### src/rtl/accum_tile_sequencer.sv
// Sequences accumulator enables across K tiles of one output tile: tile_len-cycle
// bursts separated by GAP_CYCLES idle cycles, then a column-skew drain and a done pulse.
module accum_tile_sequencer #(
  parameter int SYS_COLS   = 4,
  parameter int GAP_CYCLES = 1,
  parameter int CNT_W      = 8
) (
  input  logic             clk,
  input  logic             rst,
  input  logic             cfg_valid_i,
  output logic             cfg_ready_o,
  input  logic [CNT_W-1:0] cfg_tile_len_i,
  input  logic [CNT_W-1:0] cfg_num_ktiles_i,
  input  logic             abort_i,
  output logic             acc_enable_o,
  output logic             acc_start_o,
  output logic             acc_last_o,
  output logic [CNT_W-1:0] k_idx_o,
  output logic             busy_o,
  output logic             done_o
);

  localparam int WW = $clog2(SYS_COLS + GAP_CYCLES + 2);
  localparam logic [CNT_W-1:0] ONE      = CNT_W'(1);
  localparam logic [WW-1:0]    WONE     = WW'(1);
  localparam logic [WW-1:0]    GAP_LD   = WW'(GAP_CYCLES - 1);
  localparam logic [WW-1:0]    DRAIN_LD = WW'(SYS_COLS);

  typedef enum logic [2:0] {
    IDLE  = 3'd0,
    RUN   = 3'd1,
    GAP   = 3'd2,
    DRAIN = 3'd3,
    DONE  = 3'd4
  } state_t;

  state_t           state_q, state_d;
  logic [CNT_W-1:0] len_q, len_d;
  logic [CNT_W-1:0] num_q, num_d;
  logic [CNT_W-1:0] cnt_q, cnt_d;
  logic [CNT_W-1:0] k_q, k_d;
  logic [WW-1:0]    wait_q, wait_d;
  logic             start_q, start_d;
  logic             last_q, last_d;

  // Run counter counts down from tile_len-1, so the expiry test never needs tile_len+1.
  always_comb begin
    state_d = state_q;
    len_d   = len_q;
    num_d   = num_q;
    cnt_d   = cnt_q;
    k_d     = k_q;
    wait_d  = wait_q;
    unique case (state_q)
      IDLE: begin
        if (cfg_valid_i) begin
          len_d = cfg_tile_len_i;
          num_d = cfg_num_ktiles_i;
          k_d   = '0;
          cnt_d = cfg_tile_len_i - ONE;
          if (cfg_tile_len_i == '0 || cfg_num_ktiles_i == '0) state_d = DONE;
          else                                               state_d = RUN;
        end
      end
      RUN: begin
        if (cnt_q == '0) begin
          if (k_q < num_q - ONE) begin
            state_d = GAP;
            wait_d  = GAP_LD;
          end else begin
            state_d = DRAIN;
            wait_d  = DRAIN_LD;
          end
        end else begin
          cnt_d = cnt_q - ONE;
        end
      end
      GAP: begin
        if (wait_q == '0) begin
          state_d = RUN;
          k_d     = k_q + ONE;
          cnt_d   = len_q - ONE;
        end else begin
          wait_d = wait_q - WONE;
        end
      end
      DRAIN: begin
        if (wait_q == '0) state_d = DONE;
        else              wait_d  = wait_q - WONE;
      end
      DONE:    state_d = IDLE;
      default: state_d = IDLE;
    endcase
    // Cancel wins over everything, including a same-cycle acceptance.
    if (abort_i) begin
      state_d = IDLE;
      k_d     = '0;
    end
  end

  always_comb begin
    start_d = 1'b0;
    last_d  = 1'b0;
    if (!abort_i && state_q == RUN) begin
      start_d = (k_q == '0);
      last_d  = (k_q == num_q - ONE);
    end
  end

  always_ff @(posedge clk) begin
    if (rst) begin
      state_q <= IDLE;
      len_q   <= '0;
      num_q   <= '0;
      cnt_q   <= '0;
      k_q     <= '0;
      wait_q  <= '0;
      start_q <= 1'b0;
      last_q  <= 1'b0;
    end else begin
      state_q <= state_d;
      len_q   <= len_d;
      num_q   <= num_d;
      cnt_q   <= cnt_d;
      k_q     <= k_d;
      wait_q  <= wait_d;
      start_q <= start_d;
      last_q  <= last_d;
    end
  end

  assign cfg_ready_o  = (state_q == IDLE);
  assign busy_o       = (state_q != IDLE);
  assign acc_enable_o = (state_q == RUN);
  assign done_o       = (state_q == DONE);
  assign acc_start_o  = start_q;
  assign acc_last_o   = last_q;
  assign k_idx_o      = k_q;

endmodule

### config.mk
export PLATFORM = asap7
export DESIGN_NAME = accum_tile_sequencer
export DESIGN_NICKNAME = d
export VERILOG_FILES = /design/src/rtl/accum_tile_sequencer.sv
export SDC_FILE = /design/constraint.sdc
export NUM_CORES = 1
export LEC_CHECK = 0
export ABC_AREA = 0
export ABC_CLOCK_PERIOD_IN_PS = 320
export BUFFER_PORTS_ARGS = -buffer_cell BUFx2_ASAP7_75t_R
export CAP_MARGIN = 40
export CORE_ASPECT_RATIO = 0.9
export CORE_MARGIN = 1.5
export CORE_UTILIZATION = 54
export CORNER = TC
export DETAILED_ROUTE_END_ITERATION = 7
export PLACE_DENSITY = 0.87
export SYNTH_ARGS = -nofsm -noshare
export SYNTH_HDL_FRONTEND = slang
export SYNTH_SLANG_ARGS = --single-unit
export TNS_END_PERCENT = 1
### constraint.sdc
# times in ps, capacitances in fF
create_clock -name clk -period 320 [get_ports clk]
set_clock_uncertainty 5 [all_clocks]
set_input_delay 16 -clock clk [delete_from_list [all_inputs] [get_ports clk]]
set_output_delay 16 -clock clk [all_outputs]
set_load 0.5 [all_outputs]
# [After elaboration in Yosys (flattened, before gate mapping)]
# Cells that the tools add are included.
[classes] add_sub_neg=6 order_cmp=1 n_eq_ne=11 mux=18 bitwise=1 reduce_logical=21
[op_table] op="8-bit two-way mux" n=5
[op_table] op="8-bit zero test" n=4
[op_table] op="8-bit by 1-bit subtractor with 8-bit output, second input constant" n=4
[op_table] op="3-bit two-way mux" n=8
[op_table] op="8-bit one-hot mux with 3 select lines" n=1
[op_table] op="8-bit one-hot mux with 2 select lines" n=1
[op_table] op="3-bit one-hot mux with 4 select lines" n=1
[op_table] op="2-bit inequality test, second input constant" n=5
[op_table] op="8-bit by 1-bit adder with 8-bit output, second input constant" n=1
[op_table] op="8-bit == test" n=1
[op_table] op="8-bit < comparator" n=1
[op_table] op="4-bit AND reduction" n=2
[op_table] op="3-bit by 2-bit == test with 1-bit output, second input constant" n=2
[op_table] op="3-bit zero test" n=2
[op_table] op="3-bit one-hot mux with 2 select lines" n=1
[op_table] op="3-bit AND reduction" n=2
[op_table] op="3-bit nonzero test" n=2
[op_table] op="2-bit OR reduction" n=3
[op_table] op="2-bit nonzero test" n=2
[op_table] op="3-bit by 1-bit == test with 1-bit output, second input constant" n=1
[op_table] op="3-bit == test, second input constant" n=1
[op_table] op="3-bit by 1-bit subtractor with 3-bit output, second input constant" n=1
[op_table] op="2-bit by 1-bit inequality test with 1-bit output, second input constant" n=1
[op_table] op="2-bit AND reduction" n=1
[op_table] op="other kinds (5)" n=5
[word_totals] ff_bits=40 out_inout_bits=14 elab_cells=66

# [Longest topological paths before layout]
# Gate-level depths: netlist of run 1.
[logic_depth] ltp_word=5 mapped_depth=10 mapped_depth_nobuf=6

# [Worst setup path before layout of run 1]
# OpenSTA, ideal clock, no wires.
[synth_timing] path_kind="reg-to-reg" start="reg wait_q[0]" end="reg cnt_q[2]" t_arrival_ps=280.0 required_ps=295.3 setup_slack_ps=15.3 stages_incl_launch_ff=10 n_path_buf=3 period_less_slack_ps=304.7 cell_sequence="DFFHQNx1 NAND3x1 AO32x1 BUFx6f OA21x2 OR3x1 BUFx6f BUFx12f AOI21x1 OA31x2"
[synth_via] elab_chain_len=3
[synth_rtl] element="start, declared" line="42" text="logic [WW-1:0] wait_q, wait_d;"
[synth_rtl] element="start signal, assigned" line="126" text="wait_q <= wait_d;"
[synth_rtl] element="3-bit zero test" line="79" text="if (wait_q == '0) begin"
[synth_rtl] element="2-bit inequality test (no source line)"
[synth_rtl] element="4-bit AND reduction (no source line)"
[synth_rtl] element="end signal, assigned" line="124" text="cnt_q <= cnt_d;"
[synth_rtl] element="end, declared" line="40" text="logic [CNT_W-1:0] cnt_q, cnt_d;"
# Every way passes these cells.
# A chain may end at the register's enable or synchronous reset.

# [Worst setup path after layout of run 1]
[layout_timing] start="reg state_q[0]" end="reg cnt_q[7]"
[layout_via] elab_chain_len=3 word_cells_on_any_way=9
[layout_rtl] element="start, declared" line="37" text="state_t state_q, state_d;"
[layout_rtl] element="start signal, assigned" line="121" text="state_q <= state_d;"
[layout_rtl] element="3-bit by 1-bit == test with 1-bit output, or another cell as far along" line="54" text="unique case (state_q)"
[layout_rtl] element="2-bit inequality test (no source line) or 3-bit nonzero test (tied branches)"
[layout_rtl] element="4-bit AND reduction (no source line)"
# Parallel ways exist; a longest one is shown, timed or not.

==> results of run 1 <==
## final timing paths
check / end / slack, ps / cells after the start
setup / recovery: cnt_q[7]$_SDFFE_PP0P_ / 6 / 7
hold / removal: k_idx_o[2]$_SDFFE_PP0P_ / 0.9 / 3
setup reg to reg: cnt_q[7]$_SDFFE_PP0P_ / 6 / 7
hold reg to reg: wait_q[1]$_SDFFE_PP0P_ / 72 / 2
## tightest hold or removal path: stages
cell and delay (ps):
BUFx2 14, NOR2x1 28, AND3x1 25
## state kept, by name (all words and copies together) (netlist names)
register	flops
cnt_q	8
state_q	3
wait_q	3
acc_last_o	1
num_q	8
k_idx_o	8
len_q	8
acc_start_o	1
## metrics by stage
step	total power, mW	util (%)	area (sq um)	instances
after floorplan	0.277	-	43.0	345
after global placement	0.287	61.3	46.4	427
after detailed placement	0.289	61.3	46.4	427
after CTS	0.394	65.3	49.4	463
after global routing	0.410	66.5	50.3	472
final	0.401	66.5	50.3	472
## cells in the final DEF, fill, tap and decap left out, drive strengths merged
| master | netlist | final |
|---|---|---|
| OA211 | 28 | 28 |
| OR5 | 3 | 3 |
| NAND3 | 5 | 5 |
| NAND2 | 24 | 24 |
| AO32 | 3 | 3 |
| DFFHQN | 40 | 40 |
| OR2 | 2 | 2 |
| AND5 | 3 | 3 |
| AND4 | 13 | 13 |
| OR4 | 6 | 6 |
| NOR3 | 2 | 2 |
| AOI21 | 10 | 10 |
| OAI21 | 9 | 9 |
| OA31 | 9 | 9 |
| OA21 | 18 | 18 |
| AO222 | 3 | 3 |
| AO22 | 5 | 5 |
| AOI22 | 1 | 1 |
| OR3 | 10 | 10 |
| OA222 | 2 | 2 |
| AO21 | 25 | 25 |
| XOR2 | 4 | 4 |
| OA33 | 1 | 1 |
| AND2 | 10 | 10 |
| BUF | 32 | 97 |
| AND3 | 24 | 24 |
| OAI22 | 2 | 2 |
| INV | 27 | 29 |
| NOR2 | 15 | 15 |
| XNOR2 | 7 | 7 |
| AOI221 | 2 | 2 |
## area by class of cell
cell class | count | area (sq um) | share of cell area, %
sequential | 40 | 11.7 | 23.2
clock buffer | 6 | 0.802 | 1.59
tap | 60 | 1.75 | 3.48
clock inverter | 2 | 0.190 | 0.377
inverter | 27 | 1.20 | 2.38
multi-input combinational | 246 | 27.4 | 54.4
timing repair buffer | 91 | 7.33 | 14.6
## routing by layer
| metal | part of all wire, % | vias to the layer above |
|---|---|---|
| M7 | 0 | - |
| M6 | 0 | 0 |
| M5 | 2.4 | 0 |
| M4 | 11 | 23 |
| M3 | 46 | 279 |
| M2 | 40 | 1942 |
| M1 | - | 1395 |
## logic make-up (layout without fill, tap and decap cells)
| family | after synthesis | after routing |
|---|---|---|
| compound gates | 118 | 118 |
| xor+xnor | 11 | 11 |
| buf+inv | 59 | 126 |
| flops | 40 | 40 |
| simple gates | 117 | 117 |
## repair_timing
| item | CTS | global route |
|---|---|---|
| setup buffers | 1 | 6 |
| pin swaps | 0 | 4 |
| gates resized for setup | 0 | 7 |
| hold endpoints to repair | 22 | 3 |
| setup endpoints to repair | 2 | 8 |
| hold buffers | 27 | 3 |
## power by group
group	switching, mW	internal (mW)
clock network	0.0562	0.0504
logic	0.0575	0.0647
registers	0.0122	0.160
==> summary.txt, run 1 <==
Setup path
  – Slowest stage cell, crit path: DFFHQNx2
  – Critical Path RT: 360 ps
  – Crit path max fanout: 8
  – Buf/Inv on CP: 1
  – FF-to-FF Start: state_q[0]$_SDFFE_PP0P_
  – CP Launch Point: state_q[0]$_SDFFE_PP0P_
  – Critical Path End Type: register
  – CP cell instances: BUFx6f, XOR2x2, AND2x4, NOR2x1, OA222x2, AND4x1, OA31x2
  – Startpoint types: register
  – Worst Path Arrival: 354 ps
  – CP peak stage delay: 84 ps
  – Delay-heaviest family, CP: flip-flops
  – Critical path class: reg -> reg

Drt
  – Via count: around 3600
  – DR WL/cell: 1.96 microns
  – Vias/cell: around 7.7
  – Pre-antenna DRT Iters: 4
  – M3 routed WL: 424 microns
  – DR iter-0 viols: 102
  – # DRC: 0
  – M4 WL: 105 microns
  – WL M2: 370 microns
  – Post-detailed-routing wire length: 923 microns
  – Routed Antenna Nets: 0

Synth
  – Main area contributors after synthesis: DFFHQNx1, OA211x2, AO21x1, AND3x1, NAND2x1
  – Syn Inst Count: 345
  – YS warnings: 1
  – Yosys reg bits: 40
  – Synthesized area per cell: 0.125 sq um
  – Post-synthesis compound-gate area fraction: 33.4%
  – Count leader, synth: DFFHQNx1
  – Post-Syn Nets: 365
  – Area leader, netlist: DFFHQNx1
  – Mapped Area: 43.0 sq um
  – Synth unique cells: 34
  – Seq/Total Area, Yosys: 27.2%
  – Synth cell count leaders: DFFHQNx1, BUFx2, OA211x2
  – XOR/XNOR share of the synthesized area: 4.11%
  – Simple-gate portion of the synthesized area: 26.2%
  – Ys flop type: DFFHQNx1
  – Synth top area share: 27.2%
  – FFs w/ async S/R, synth: 0%
  – Largest family of logic cells by synthesized area: compound AO/OA/AOI/OAI gates
  – Adder-cell share of the synthesized area: 0%

Die
  – Initial Utilization: 56.8%
  – Die Span X: 12.4 microns
  – Placeable core area: ~76 sq um
  – FP Rows: 30
  – Die H: 11.5 microns
  – Ports: 34
  – Die Footprint: 142 sq um

Finish
  – Fillers: 363
  – Final nets: 431
  – ANT cells: 0
  – Fraction of layout cells with a size suffix above 1: 45.1%
  – Area grow syn2layout: 17.2%

STA
  – Fin worst setup slack: 6.05 ps
  – Slew Limit Fails: 0
  – Fin crit share: 98.1%
  – Slew HR: 61.6%
  – Achievable frequency: 3.19 GHz
  – Worst-margin pin slew: 123 ps
  – Count of final setup violators: 0
  – Final Hold Fails: 0
  – WHS: 0.924 ps
  – RSZ-0062 raised after global routing: true
  – Setup TNS: 0 ps
  – Period minus WS final: 314 ps

Clock network
  – Clock buffer count from CTS: 5
  – TritonCTS Sinks: 40
  – Reg clk slew, reported paths: 44 ps
  – Cell chosen for the clock root: BUFx2
  – TritonCTS clock tree: done
  – Worst-skew pair later-pin latency: between 50 and 60 ps
  – CTS max path bufs: 2
  – H-tree depth: 2

Min path
  – Startpoint of the worst hold path: abort_i
  – HP Class: in -> reg

Status
  – Status: completed

Global route
  – M4 GRT Util: ~1.6%
  – GR Layer Usage M2: 19.9%
  – Total track usage: 7.72%
  – First-pass GRT wire length: approximately 1500 microns
  – Total gr overflow: 0
  – GRT M3 Usage: between 10% and 20%
  – Vias in the first global route: around 3200
  – Gr busiest metal: M2
  – Largest net degree at the start of global routing: 26

Power
  – Max IR drop VDD: 2700 uV
  – Leakage: 46.4 nW
  – Power per cell area: approximately 8000 nW/um^2

Placed design
  – Detailed placer's ending HPWL: a little under 700 microns
  – Pre-CTS setup slack: between 4 and 5 ps
  – Routability congestion estimate: 0.577
  – Buffers added on ports: 33

Run
  – Max_cap viols: 0
(Power assumes the default switching activity.)
==> run 2, diff against run 1 <==
--- a/config.mk
+++ b/config.mk
@@ -6,15 +6,16 @@
 export NUM_CORES = 1
 export LEC_CHECK = 0
 export ABC_AREA = 0
-export ABC_CLOCK_PERIOD_IN_PS = 320
+export ABC_CLOCK_PERIOD_IN_PS = 370
 export BUFFER_PORTS_ARGS = -buffer_cell BUFx2_ASAP7_75t_R
 export CAP_MARGIN = 40
 export CORE_ASPECT_RATIO = 0.9
 export CORE_MARGIN = 1.5
-export CORE_UTILIZATION = 54
+export CORE_UTILIZATION = 64
 export CORNER = TC
 export DETAILED_ROUTE_END_ITERATION = 7
-export PLACE_DENSITY = 0.87
+export HOLD_SLACK_MARGIN = 10.0
+export PLACE_DENSITY = 0.95
 export SYNTH_ARGS = -nofsm -noshare
 export SYNTH_HDL_FRONTEND = slang
 export SYNTH_SLANG_ARGS = --single-unit
==> constraint.sdc (replaced) <==
# times in ps, capacitances in fF
create_clock -name clk -period 370 [get_ports clk]
set_clock_uncertainty 5 [all_clocks]
set_input_delay 18.5 -clock clk [delete_from_list [all_inputs] [get_ports clk]]
set_output_delay 18.5 -clock clk [all_outputs]
set_load 0.5 [all_outputs]
==> run 2 against run 1 <==
Effect of this change:
- clock power shrank 40%
- hold slack gained 15 ps
- via count shrank 2.4%
- worst setup slack gained 22 ps
- fmax shrank 8.2%
- register-to-register slack gained 22 ps
- clock-buffer cell count grew 1
- cell area shrank 4.1%
- non-clock buffer count shrank 13
- final cell count shrank 3.8%
- core utilization grew 7.8 points
- wire length shrank 2.9%
==> summary.txt, run 2 (synthesis gave the netlist of run 1 again) <==
Setup path
  – Crit path top cell by count: OR3x1
  – Crit path max fanout: 11 (+3)
  – Critical Path RT: 409 ps (+48 ps)
  – Startpoint types: register
  – Critical path class: reg -> reg
  – Buf/Inv on CP: 2 (+1)
  – CP cell instances: INVx1, AO32x1, OR3x1, OR3x1, XNOR2x2, AND3x1, BUFx2
  – Slowest stage cell, crit path: DFFHQNx1
  – Critical Path End Type: register
  – Delay-heaviest family, CP: simple AND/OR/NAND/NOR gates
  – Worst Path Arrival: 381 ps (+26 ps)
  – CP peak stage delay: 70 ps (-14 ps)

Clock network
  – Post-CTS sizing: 0 (unchanged)
  – TritonCTS clock tree: done
  – Worst-skew pair later-pin latency: 54 ps (-3 ps)
  – Clock buffer count from CTS: 5 (unchanged)
  – CTS max path bufs: 2 (unchanged)
  – Cell chosen for the clock root: BUFx2
  – H-tree depth: 2 (unchanged)
  – Reg clk slew, reported paths: 35 ps (-8 ps)
  – TritonCTS Sinks: 40 (unchanged)

Drt
  – Vias/cell: 7.82 (+1.5%)
  – Via count: 3551 (-2.4%)
  – DR iter-0 viols: 90 (-12%)
  – Post-detailed-routing wire length: 896 microns (-2.9%)
  – Pre-antenna DRT Iters: 4 (unchanged)
  – DR WL/cell: 1.97 microns (+0.92%)
  – Routed Antenna Nets: 0 (unchanged)
  – # DRC: 0 (unchanged)

Min path
  – HP Class: in -> reg

Die
  – Die Footprint: 125 sq um (-12%)
  – Ports: 34 (unchanged)
  – FP Rows: 28 (-6.7%)
  – Die H: 10.8 microns (-6.0%)
  – Die Span X: 11.6 microns (-6.2%)
  – Initial Utilization: 66.2% (+9.4 points)
  – Placeable core area: 64.9 sq um (-14%)

Power
  – Power per cell area: 6510 nW/um^2 (-18%)
  – Leakage: 41.9 nW (-9.6%)
  – Max IR drop VDD: 1790 uV (-34%)

Finish
  – ANT cells: 0 (unchanged)
  – Fin util: 74.3% (+7.8 points)
  – Most frequent cells in the layout: BUFx2, DFFHQNx1, OA211x2, INVx1, AO21x1
  – Commonest non-fill, non-tap cell in the layout: BUFx2
  – Area taken by multi-input logic gates: 27.4 sq um (about the same)
  – Storage element area: 11.7 sq um (-0.13%)
  – Final nets: 418 (-3.0%)
  – Area grow syn2layout: 12.3%
  – Fillers: 282 (-22%)
  – Fraction of layout cells with a size suffix above 1: 42.5% (-2.7 points)

Placed design
  – Buffers added on ports: 33 (unchanged)
  – Routability congestion estimate: 0.566 (-1.8%)
  – Pre-CTS setup slack: 41.7 ps (+37.4 ps)
  – Detailed placer's ending HPWL: 656 microns (-4.6%)

Global route
  – Largest net degree at the start of global routing: 26 (unchanged)
  – Total gr overflow: 0 (unchanged)
  – Gr busiest metal: M2
  – Total track usage: 8.44% (+0.72 points)
  – Vias in the first global route: 3147 (-0.19%)
  – GR Layer Usage M2: 19.3% (-0.61 points)
  – First-pass GRT wire length: 1400 microns (-5.6%)
  – GRT M3 Usage: 17.1% (+2.9 points)
  – M4 GRT Util: 2.48% (+0.87 points)

STA
  – Worst-margin pin slew: 117 ps (-6.01 ps)
  – Setup TNS: 0 ps (unchanged)
  – WHS: 15.9 ps (+15.0 ps)
  – Fin crit share: 92.4% (-5.7 points)
  – RSZ-0062 raised after global routing: false
  – Slew Limit Fails: 0 (unchanged)
  – Final Hold Fails: 0 (unchanged)
  – Fin worst setup slack: 28.0 ps (+22.0 ps)
  – Achievable frequency: 2.92 GHz (-8.2%)
  – Slew HR: 63.5% (+1.9 points)
  – Period minus WS final: 342 ps (+28.0 ps)
  – Count of final setup violators: 0 (unchanged)

Status
  – Status: completed

Run
  – Max_cap viols: 0 (unchanged)
[run 2: report_power, final]
group / leakage, nW / switching, mW / internal [mW]
clock network: 0.614 / 0.0404 / 0.0236
registers: 8.96 / 0.0117 / 0.138
logic: 32.4 / 0.0478 / 0.0522
total: 41.9 / 0.0999 / 0.214
[run 2: worst paths after layout]
check | start | endpoint | slack, ps | depth (start not counted)
hold / removal | rst | cnt_q[7]$_SDFFE_PP0P_ | 16 | 4
setup reg to reg | state_q[1]$_SDFFE_PP0P_ | k_idx_o[6]$_SDFFE_PP0P_ | 28 | 7
setup / recovery | state_q[1]$_SDFFE_PP0P_ | k_idx_o[6]$_SDFFE_PP0P_ | 28 | 7
hold reg to reg | wait_q[1]$_SDFFE_PP0P_ | wait_q[1]$_SDFFE_PP0P_ | 72 | 2
[run 2: final cells by class]
type / count / share of cell area [%]
multi-input combinational: 246 / 56.7
sequential: 40 / 24.2
timing repair buffer: 78 / 12.0
tap: 56 / 3.38
inverter: 27 / 2.45
clock buffer: 7 / 1.24
[run 2: metal layers]
metal	wire length, microns	part of all wire, %
M2	329	37
M7	0	0
M5	20	2.2
M6	0	0
M4	109	12
M3	436	49
[run 2: what timing repair did]
| action | in CTS | in global routing |
|---|---|---|
| hold endpoints to repair | 30 | 1 |
| endpoints found under the setup margin | 0 | 0 |
| setup buffers | 0 | 0 |
| hold buffers | 36 | 1 |
[run 2: worst reg2reg max path, delay by kind of cell, from the launching register on]
kind                   cells  stage delay [ps]
AND/OR/NAND/NOR            3              109
XOR/XNOR                   1               29
flip-flops                 1               70
AO/OA/AOI/OAI              1               58
buffers and inverters      2               62
[run 2: stage by stage]
step	cells	power (mW)	cell area, sq um
after CTS	453	0.311	48.2
final	454	0.314	48.2
after global placement	410	0.245	45.0
after floorplan	345	0.239	43.0
after detailed placement	410	0.247	45.0
after global routing	454	0.321	48.2
==> run 3, diff against run 2 <==
--- a/config.mk
+++ b/config.mk
@@ -9,9 +9,11 @@
 export ABC_CLOCK_PERIOD_IN_PS = 370
 export BUFFER_PORTS_ARGS = -buffer_cell BUFx2_ASAP7_75t_R
 export CAP_MARGIN = 40
+export CELL_PAD_IN_SITES_DETAIL_PLACEMENT = 1
+export CELL_PAD_IN_SITES_GLOBAL_PLACEMENT = 1
 export CORE_ASPECT_RATIO = 0.9
 export CORE_MARGIN = 1.5
-export CORE_UTILIZATION = 64
+export CORE_UTILIZATION = 51
 export CORNER = TC
 export DETAILED_ROUTE_END_ITERATION = 7
 export HOLD_SLACK_MARGIN = 10.0
==> run 3 against run 2 <==
Effect of this change:
- combinational power about the same
- largest power group unchanged
- critical path type unchanged
- largest cell class unchanged
- die area is 18% higher
- sequential power about the same
==> summary.txt, run 3 (synthesis gave the netlist of run 1 again) <==
Drt
  – Routed Antenna Nets: 0 (unchanged)
  – DR WL/cell: 2.35 microns (+19%)
  – DR iter-0 viols: 70 (-22%)
  – Via count: 3605 (+1.5%)
  – Vias/cell: 7.84 (+0.20%)
  – Pre-antenna DRT Iters: 4 (unchanged)
  – Post-detailed-routing wire length: 1080 microns (+21%)
  – # DRC: 0 (unchanged)

Clock network
  – Reg clk slew, reported paths: 37 ps (+2 ps)
  – Worst-skew pair later-pin latency: 57 ps (+3 ps)
  – TritonCTS Sinks: 40 (unchanged)
  – H-tree depth: 2 (unchanged)
  – CTS max path bufs: 2 (unchanged)
  – Setup bufs post-CTS: 0 (unchanged)
  – Cell chosen for the clock root: BUFx2
  – Clock buffer count from CTS: 5 (unchanged)
  – Post-CTS sizing: 0 (unchanged)
  – Cts hold-fix bufs: 35 (-2.8%)
  – TritonCTS clock tree: done

Setup path
  – FF-to-FF Start: state_q[0]$_SDFFE_PP0P_
  – Critical path class: reg -> reg
  – Startpoint types: register
  – Reg2reg path depth: 5 (-2)
  – Critical Path RT: 412 ps (+4 ps)
  – Worst reg2reg setup slack: 34 ps (+6 ps)
  – Reg-to-Reg End: cnt_q[2]$_SDFFE_PP0P_
  – Worst Path Arrival: 378 ps (-2 ps)
  – Critical Path End Type: register
  – Crit path max fanout: 11 (unchanged)

STA
  – Fin crit share: 90.8% (-1.6 points)
  – Count of final setup violators: 0 (unchanged)
  – Slew Limit Fails: 0 (unchanged)
  – Period minus WS final: 336 ps (-5.96 ps)
  – Achievable frequency: 2.98 GHz (+1.8%)
  – Slew HR: 59.6% (-3.9 points)
  – WHS: 15.4 ps (-0.568 ps)
  – Fin worst setup slack: 34.0 ps (+5.96 ps)
  – Setup TNS: 0 ps (unchanged)
  – Final Hold Fails: 0 (unchanged)
  – Worst-margin pin slew: 129 ps (+12.4 ps)
  – RSZ-0062 raised after global routing: false

Die
  – Die Footprint: 148 sq um (+18%)
  – Ports: 34 (unchanged)
  – Placeable core area: 80.5 sq um (+24%)
  – Die H: 11.7 microns (+8.7%)
  – FP Rows: 31 (+11%)
  – Initial Utilization: 53.4% (-13 points)
  – Die Span X: 12.7 microns (+8.9%)

Power
  – Int Power: 0.215 mW (+0.45%)
  – Comb pwr share: 31.7% (-0.2 points)
  – Psw: 0.107 mW (+6.6%)
  – Switching share of power: 33.1% (+1.3 points)
  – Max IR drop VDD: 1830 uV (+2.4%)
  – Seq pwr share: 46.7% (-1.1 points)
  – Clock network fraction of design power: 21.6% (+1.2 points)
  – Power per cell area: 6630 nW/um^2 (+1.9%)
  – Leakage: 42.2 nW (+0.67%)

Min path
  – HP Class: in -> reg
  – Startpoint of the worst hold path: rst
  – Hold Path Cell Cnt: 4 (unchanged)
  – Hold EP: wait_q[0]$_SDFFE_PP0P_

Placed design
  – Routability congestion estimate: 0.559 (-1.4%)
  – Buffers added on ports: 33 (unchanged)
  – Placed cell area: 45.3 sq um (+0.71%)
  – Detailed placer's ending HPWL: 729 microns (+11%)
  – Pre-CTS setup slack: 35.7 ps (-5.93 ps)

Run
  – Max_cap viols: 0 (unchanged)

Global route
  – Total gr overflow: 0 (unchanged)
  – First-pass GRT wire length: 1730 microns (+23%)
  – Total track usage: 8.85% (+0.41 points)
  – Largest net degree at the start of global routing: 32 (+23%)
  – Vias in the first global route: 3401 (+8.1%)

Finish
  – Fraction of layout cells with a size suffix above 1: 42.5% (unchanged)
  – Most frequent cells in the layout: BUFx2, DFFHQNx1, OA211x2, INVx1, AO21x1
  – Post-route cell area: 48.5 sq um (+0.51%)
  – Commonest non-fill, non-tap cell in the layout: BUFx2
  – Area grow syn2layout: 12.9%
  – Final nets: 417 (-0.24%)
  – ANT cells: 0 (unchanged)

Status
  – Status: completed
==> run 3: changes by cell type in the layout (fill, tap and decap cells not counted), sizes merged <==
cell / previous run / this run
BUF: 85 / 84
INV: 27 / 28
==> run 3: how the worst max path moves through the flow <==
| stage | from | to | slack, ps |
|---|---|---|---|
| finish | state_q[0]$_SDFFE_PP0P_ | cnt_q[2]$_SDFFE_PP0P_ | 34 |
| floorplan | wait_q[0]$_SDFFE_PP0P_ | cnt_q[2]$_SDFFE_PP0P_ | 65 |
| global placement | state_q[0]$_SDFFE_PP0P_ | cnt_q[2]$_SDFFE_PP0P_ | 46 |
| global route | state_q[0]$_SDFFE_PP0P_ | cnt_q[2]$_SDFFE_PP0P_ | 22 |
| detailed placement | state_q[0]$_SDFFE_PP0P_ | cnt_q[4]$_SDFFE_PP0P_ | 36 |
| CTS | state_q[0]$_SDFFE_PP0P_ | cnt_q[6]$_SDFFE_PP0P_ | 37 |
==> run 3: final cells by class <==
class	count	area [sq um]
clock inverters	1	0.0729
well taps	62	1.81
fillers	609	32.0
flip-flops and latches	40	11.7
repair buffers	77	5.80
clock buffers	7	0.598
multi-input cells	246	27.4
inverters	27	1.18
==> run 3: stage by stage <==
step                      total power [mW]  utilization, %  cells
after floorplan                      0.239               -    345
after global placement               0.246            56.3    417
after detailed placement             0.248            56.3    417
after CTS                            0.318            60.3    460
after global routing                 0.330            60.3    460
final                                0.322            60.3    460
==> run 3: critical path: stages, from the launching register on <==
cell and delay, ps:
DFFHQNx1 78, INVx1 51, AND5x1 59, OR3x1 61
BUFx3 41, OA31x2 31
==> run 3: layer usage <==
layer	global-route usage [%]	up-vias	routed length (microns)
M6	0	0	0
M1	-	1367	-
M7	0	-	0
M3	18.2	216	532
M2	19.8	2003	425
M4	2.64	19	99
M5	2.03	0	25
==> run 3: power groups by stage <==
stage               clock [mW]  combinational (mW)  sequential [mW]
global route            0.0736               0.106            0.151
CTS                     0.0688              0.0995            0.150
global placement             0              0.0914            0.155
floorplan                    0              0.0898            0.150
finish                  0.0694               0.102            0.150
detailed placement           0              0.0932            0.155
